--- src/rtl/dmem_arbiter.sv ---
// dmem_arbiter
//   Arbitrates a CPU data port and a loader/debug port onto a single
//   data-memory interface, with one access in flight at any time.
//   Each access takes four states:
//     IDLE  - arbitrate and latch the winner
//     ISSUE - drive one registered strobe
//     WAIT  - capture the read data
//     RESP  - pulse the granted port's ack and arbitrate again
//   Latency is request sampled in cycle N, strobe in N+1, ack in N+3.
//
// Build option
//   ARB_ROUND_ROBIN_EN  defined  : round robin when both ports are eligible
//                       undefined: fixed priority, CPU first
//
// Ports
//   clock, reset                    single clock, synchronous active-high reset
//   cpu_rd, cpu_wr                  CPU load/store requests (store wins if both)
//   cpu_addr, cpu_wdata             CPU address and store data
//   cpu_rdata, cpu_ack, cpu_stall   CPU response, ack pulse and stall
//   ld_req, ld_we                   loader request and direction (1 = write)
//   ld_addr, ld_wdata               loader address and write data
//   ld_rdata, ld_ack                loader response and ack pulse
//   mem_rd, mem_wr                  registered memory strobes
//   mem_addr, mem_wdata             registered memory address and write data
//   mem_rdata                       memory read data, valid the cycle after mem_rd
module dmem_arbiter (
  input  logic        clock,
  input  logic        reset,
  input  logic        cpu_rd,
  input  logic        cpu_wr,
  input  logic [31:0] cpu_addr,
  input  logic [31:0] cpu_wdata,
  output logic [31:0] cpu_rdata,
  output logic        cpu_ack,
  output logic        cpu_stall,
  input  logic        ld_req,
  input  logic        ld_we,
  input  logic [31:0] ld_addr,
  input  logic [31:0] ld_wdata,
  output logic [31:0] ld_rdata,
  output logic        ld_ack,
  output logic        mem_rd,
  output logic        mem_wr,
  output logic [31:0] mem_addr,
  output logic [31:0] mem_wdata,
  input  logic [31:0] mem_rdata
);

  typedef enum logic [1:0] {
    ST_IDLE  = 2'd0,
    ST_ISSUE = 2'd1,
    ST_WAIT  = 2'd2,
    ST_RESP  = 2'd3
  } state_t;

  state_t      state_q, state_d;
  logic        gnt_ld_q, gnt_ld_d;      // port in flight: 1 = loader, 0 = CPU
  logic        we_q, we_d;              // direction of access in flight
  logic        mem_rd_q, mem_rd_d;
  logic        mem_wr_q, mem_wr_d;
  logic [31:0] mem_addr_q, mem_addr_d;
  logic [31:0] mem_wdata_q, mem_wdata_d;
  logic        cpu_ack_q, cpu_ack_d;
  logic        ld_ack_q, ld_ack_d;
  logic [31:0] cpu_rdata_q, cpu_rdata_d; // CPU response register
  logic [31:0] ld_rdata_q, ld_rdata_d;   // loader response register
`ifdef ARB_ROUND_ROBIN_EN
  logic        last_ld_q, last_ld_d;    // 1 = loader was granted last
`endif

  logic        cpu_req_s;
  logic        arb_en_s;
  logic        cpu_elig_s;
  logic        ld_elig_s;
  logic        win_cpu_s;
  logic        win_ld_s;
  logic        sel_we_s;
  logic [31:0] sel_addr_s;
  logic [31:0] sel_wdata_s;

  // Arbitration among eligible requesters; the port being acked in RESP is excluded.
  always_comb begin
    cpu_req_s  = cpu_rd | cpu_wr;
    arb_en_s   = (state_q == ST_IDLE) || (state_q == ST_RESP);
    cpu_elig_s = cpu_req_s && !((state_q == ST_RESP) && !gnt_ld_q);
    ld_elig_s  = ld_req && !((state_q == ST_RESP) && gnt_ld_q);
    win_cpu_s  = 1'b0;
    win_ld_s   = 1'b0;
    if (arb_en_s) begin
`ifdef ARB_ROUND_ROBIN_EN
      if (cpu_elig_s && ld_elig_s) begin
        win_cpu_s = last_ld_q;
        win_ld_s  = ~last_ld_q;
      end else begin
        win_cpu_s = cpu_elig_s;
        win_ld_s  = ld_elig_s;
      end
`else
      // Any CPU request keeps the loader out, even in the RESP cycle where
      // the CPU itself is excluded, so a busy CPU keeps its priority.
      win_cpu_s = cpu_elig_s;
      win_ld_s  = ld_elig_s && !cpu_req_s;
`endif
    end else begin
      win_cpu_s = 1'b0;
      win_ld_s  = 1'b0;
    end
    // Simultaneous cpu_rd and cpu_wr is a store.
    sel_we_s    = win_ld_s ? ld_we    : cpu_wr;
    sel_addr_s  = win_ld_s ? ld_addr  : cpu_addr;
    sel_wdata_s = win_ld_s ? ld_wdata : cpu_wdata;
  end

  // Next-state and registered-output computation for the access FSM.
  always_comb begin
    state_d     = state_q;
    gnt_ld_d    = gnt_ld_q;
    we_d        = we_q;
    mem_rd_d    = 1'b0;
    mem_wr_d    = 1'b0;
    mem_addr_d  = mem_addr_q;
    mem_wdata_d = mem_wdata_q;
    cpu_ack_d   = 1'b0;
    ld_ack_d    = 1'b0;
    cpu_rdata_d = cpu_rdata_q;
    ld_rdata_d  = ld_rdata_q;
`ifdef ARB_ROUND_ROBIN_EN
    last_ld_d   = last_ld_q;
`endif
    case (state_q)
      ST_IDLE, ST_RESP: begin
        if (win_cpu_s || win_ld_s) begin
          state_d     = ST_ISSUE;
          gnt_ld_d    = win_ld_s;
          we_d        = sel_we_s;
          mem_rd_d    = ~sel_we_s;
          mem_wr_d    = sel_we_s;
          mem_addr_d  = sel_addr_s;
          mem_wdata_d = sel_wdata_s;
`ifdef ARB_ROUND_ROBIN_EN
          last_ld_d   = win_ld_s;
`endif
        end else begin
          state_d = ST_IDLE;
        end
      end
      ST_ISSUE: begin
        state_d = ST_WAIT;
      end
      ST_WAIT: begin
        // The per-port rdata registers are the response registers: loading
        // them here makes the read data appear together with the ack.
        state_d = ST_RESP;
        if (gnt_ld_q) begin
          ld_ack_d = 1'b1;
          if (!we_q) begin
            ld_rdata_d = mem_rdata;
          end else begin
            ld_rdata_d = ld_rdata_q;
          end
        end else begin
          cpu_ack_d = 1'b1;
          if (!we_q) begin
            cpu_rdata_d = mem_rdata;
          end else begin
            cpu_rdata_d = cpu_rdata_q;
          end
        end
      end
      default: begin
        state_d = ST_IDLE;
      end
    endcase
  end

  // State and output registers with synchronous reset; reset drops any access in flight.
  always_ff @(posedge clock) begin
    if (reset) begin
      state_q     <= ST_IDLE;
      gnt_ld_q    <= 1'b0;
      we_q        <= 1'b0;
      mem_rd_q    <= 1'b0;
      mem_wr_q    <= 1'b0;
      mem_addr_q  <= 32'd0;
      mem_wdata_q <= 32'd0;
      cpu_ack_q   <= 1'b0;
      ld_ack_q    <= 1'b0;
      cpu_rdata_q <= 32'd0;
      ld_rdata_q  <= 32'd0;
`ifdef ARB_ROUND_ROBIN_EN
      last_ld_q   <= 1'b1;
`endif
    end else begin
      state_q     <= state_d;
      gnt_ld_q    <= gnt_ld_d;
      we_q        <= we_d;
      mem_rd_q    <= mem_rd_d;
      mem_wr_q    <= mem_wr_d;
      mem_addr_q  <= mem_addr_d;
      mem_wdata_q <= mem_wdata_d;
      cpu_ack_q   <= cpu_ack_d;
      ld_ack_q    <= ld_ack_d;
      cpu_rdata_q <= cpu_rdata_d;
      ld_rdata_q  <= ld_rdata_d;
`ifdef ARB_ROUND_ROBIN_EN
      last_ld_q   <= last_ld_d;
`endif
    end
  end

  assign mem_rd    = mem_rd_q;
  assign mem_wr    = mem_wr_q;
  assign mem_addr  = mem_addr_q;
  assign mem_wdata = mem_wdata_q;
  assign cpu_ack   = cpu_ack_q;
  assign ld_ack    = ld_ack_q;
  assign cpu_rdata = cpu_rdata_q;
  assign ld_rdata  = ld_rdata_q;
  assign cpu_stall = (cpu_rd | cpu_wr) & ~cpu_ack_q;

endmodule
--- config.mk ---
export PLATFORM = ihp-sg13g2
export DESIGN_NAME = dmem_arbiter
export DESIGN_NICKNAME = d
export VERILOG_FILES = /design/src/rtl/dmem_arbiter.sv
export SDC_FILE = /design/constraint.sdc
export NUM_CORES = 1
export LEC_CHECK = 0
export BUFFER_PORTS_ARGS = -buffer_cell sg13g2_buf_2
export CAP_MARGIN = 20
export CORE_ASPECT_RATIO = 0.8
export CORE_MARGIN = 24
export CORE_UTILIZATION = 54
export CTS_CLUSTER_SIZE = 5
export DETAILED_ROUTE_END_ITERATION = 10
export PLACE_DENSITY_LB_ADDON = 0.05
export SLEW_MARGIN = 20
export SYNTH_ARGS = -nofsm -noshare
export SYNTH_HDL_FRONTEND = slang
export SYNTH_SLANG_ARGS = --single-unit
--- constraint.sdc ---
create_clock -name clock -period 2.9 [get_ports clock]
set_clock_uncertainty 0.2 [all_clocks]
set_input_delay 0.58 -clock clock [delete_from_list [all_inputs] [get_ports clock]]
set_output_delay 0.58 -clock clock [all_outputs]
set_load 0.005 [all_outputs]
==> impl_metrics.toml <==
[worst_setup_path]
arrival_ns = 1.89
slowest_delay_ns = 0.22
startpoint_type = "flop"
crit_top_cell = "buf_1"
worstSetupPathType = "flop to flop"
required_ns = 2.92
slowest_stage = "dfrbpq_1"
critPathCaptureType = "flop"
critPathMaxFanout = 8
ff2ff_path_depth = 8
crit_chain = "and2_1, a21o_1, buf_1, buf_1, buf_1, buf_1, a22oi_1, a221oi_1"

[sta]
fmax_mhz = 535.0
hold_violations = 0
finalCriticalPeriod_ns = 1.869
finalWorstSetupSlack_ns = 1.031
setup_viol_count_final = 0
rsz0062_at_grt = "false"
min_period_over_period_pct = 64.45
slew-limit-headroom_pct = 90.27
drv_fanout = 1
finalSetupTns_ns = 0
drv_slew = 0
holdWs_ns = 0.09574
worst_pin_slew_ns = 0.2439

[pwr]
p_per_area_nw_per_um2 = 341.1
p_leak_nw = 402.6
ir_drop_mv = 7.785

[final_layout]
multi_input_area_um2 = 4004
drive_gt1_share_pct = 29.87
fill_cells = 936
area_growth_pct = 39.59
design_area_um2 = 16900
insertedDiodeCount = 0
post-route-util_pct = 78.73
seq_area_um2 = 6662
final_nets = 1362

[min_path]
min_path_type = "flop to flop"
holdPathStages = 2

[die]
die_w_um = 215.4
start_util_pct = 56.40
rows = 34
coreArea_um2 = 21470
die_area_um2 = 39190
die_h_um = 181.9
taps = 0
top_level_ports = 299

[placement]
place_congestion = 0.5995
portBuffers = 298
dpl_cell_area_um2 = 15350
place_hpwl_um = 27540
place_ws_ns = 0.7165

[route]
drt-wirelength-per-cell_um = 28.88
first_pass_iters = 5
drt_iter0_markers = 440
drc = 0
avgViaCountPerCell = 5.476
vias = 6582
drtAntennaViolNets = 0
routed_wl_um = 34710

[synth]
ys_seq_area_share_pct = 55.04
synth_area_leaders = "dfrbpq_1 (55%), nand2_1 (12%), a221oi_1 (7.9%)"
syn_avg_cell_area_um2 = 17.45
yosys_warnings = 1
yosys.cell_types.count = 26
synth_flop_cell = "dfrbpq_1"
synth_area_um2 = 12110
yosys.area.top_type = "dfrbpq_1"
synth_cells = 694
ys_ff_latch = 136
yosysTopAreaCellShare_pct = 55.04

[outcome]
violations = "max-fanout violations"
status = "complete, but fails checks"

[clock_network]
htree_levels = 5
clock-sinks = 136
clkLatencyLatePin_ns = 0.36
cts_buffers = 49
clockBufferDepth = 3
cts_root_buf = "buf_8"
ctsResizeCount = 0
path_clk_slew_ns = 0.03
tritoncts = "done"
cts_setup_buffers = 0
cts_hold_buf = 0

[global_routing]
grt_max_degree = 17
grt_pass1_vias = 6990
grt.total_usage_pct = 11.58
grt-ovfl-total = 0
antenna_found_initial = 0
grt_pass1_wl_um = 50820

[job]
maxCapViolCount = 0
cells by family (layout without fill, tap and decap cells):
kind of cell	count (synthesis)	in the layout	synth area share, %
AOI/OAI and AO/OA	203	203	19.27
DFF	136	136	55.04
other	1	136	0.05996
buffers and inverters	134	507	11.84
and+or+nand+nor	219	219	13.64
muxes	1	1	0.1499
synthesized netlist by cell type, types with 2 or more instances:
cell type,n
nand2_1,195
dfrbpq_1,136
nor3_1,3
nand3_1,2
and2_1,2
a221oi_1,66
buf_1,15
or3_1,2
buf_16,6
a21oi_1,67
a21o_1,2
nand2b_1,2
a22oi_1,67
nor2b_1,3
or2_1,2
buf_2,20
nor3_2,2
buf_4,14
nor2_2,2
inv_1,65
buf_8,13
nor2_1,4
layer usage:
metal   up-vias  GRT usage (%)  wire, um
Metal5        -              0        24
Metal4        3              0       753
Metal3      143          19.18     16030
Metal2     3040          27.95     17910
Metal1     3396              -         -
layout by cell type (no fill, tap or decap):
| master | n |
|---|---|
| nand3_1 | 2 |
| buf_16 | 16 |
| nor2b_1 | 3 |
| dfrbpq_1 | 136 |
| a221oi_1 | 66 |
| a22oi_1 | 67 |
| mux2_1 | 1 |
| buf_2 | 304 |
| nor2_2 | 2 |
| and2_1 | 2 |
| nor3_1 | 3 |
| tiehi | 136 |
| nor3_2 | 2 |
| a21o_1 | 2 |
| nand2_1 | 195 |
| nor2_1 | 4 |
| buf_8 | 33 |
| inv_2 | 1 |
| inv_1 | 73 |
| a21oi_2 | 1 |
| or3_1 | 2 |
| buf_1 | 80 |
| or2_1 | 2 |
| nand2b_1 | 2 |
| a21oi_1 | 67 |
power breakdown:
group / total (mW) / internal [mW] / switching (mW)
logic: 0.633 / 0.263 / 0.370
clock network: 2.34 / 1.64 / 0.695
registers: 2.80 / 2.74 / 0.0551
total: 5.76 / 4.64 / 1.12
worst max-delay path: cells and delay by family (launching register included):
| kind | cells | cell delay, ns |
|---|---|---|
| AND/OR/NAND/NOR | 1 | 0.14 |
| flip-flops | 1 | 0.22 |
| AO/OA/AOI/OAI | 3 | 0.46 |
| buffers and inverters | 4 | 0.71 |
state kept, by name, indices dropped and copies added, names as in the netlist:
signal     count
cpu_rdata     32
ld_rdata      32
mem_addr      32
mem_wdata     32
state_q        2
cpu_ack        1
gnt_ld_q       1
ld_ack         1
mem_rd         1
mem_wr         1
we_q           1
worst paths after layout:
check,to,slack [ns],startpoint
worst min-delay path,cpu_rdata[11],0.1,cpu_rdata[11]
worst max register to register,mem_wdata[30],1.03,state_q[1]
worst max-delay path,mem_wdata[30],1.03,state_q[1]
worst min register to register,cpu_rdata[11],0.1,cpu_rdata[11]
per-stage QoR:
stage,power [mW],cells
4_1_cts,5.763,1202
3_5_place_dp,3.428,1145
2_1_floorplan,3.241,829
3_3_place_gp,3.416,1145
5_1_grt,5.951,1202
6_report,5.764,1202
layout make-up:
cell class,count,area share [%]
tie,136,5.840
inverter,66,2.136
timing repair buffer,384,19.75
sequential,136,39.42
clock buffer,49,8.900
clock inverter,8,0.2576
multi-input combinational,423,23.69
(Power assumes the default switching activity.)
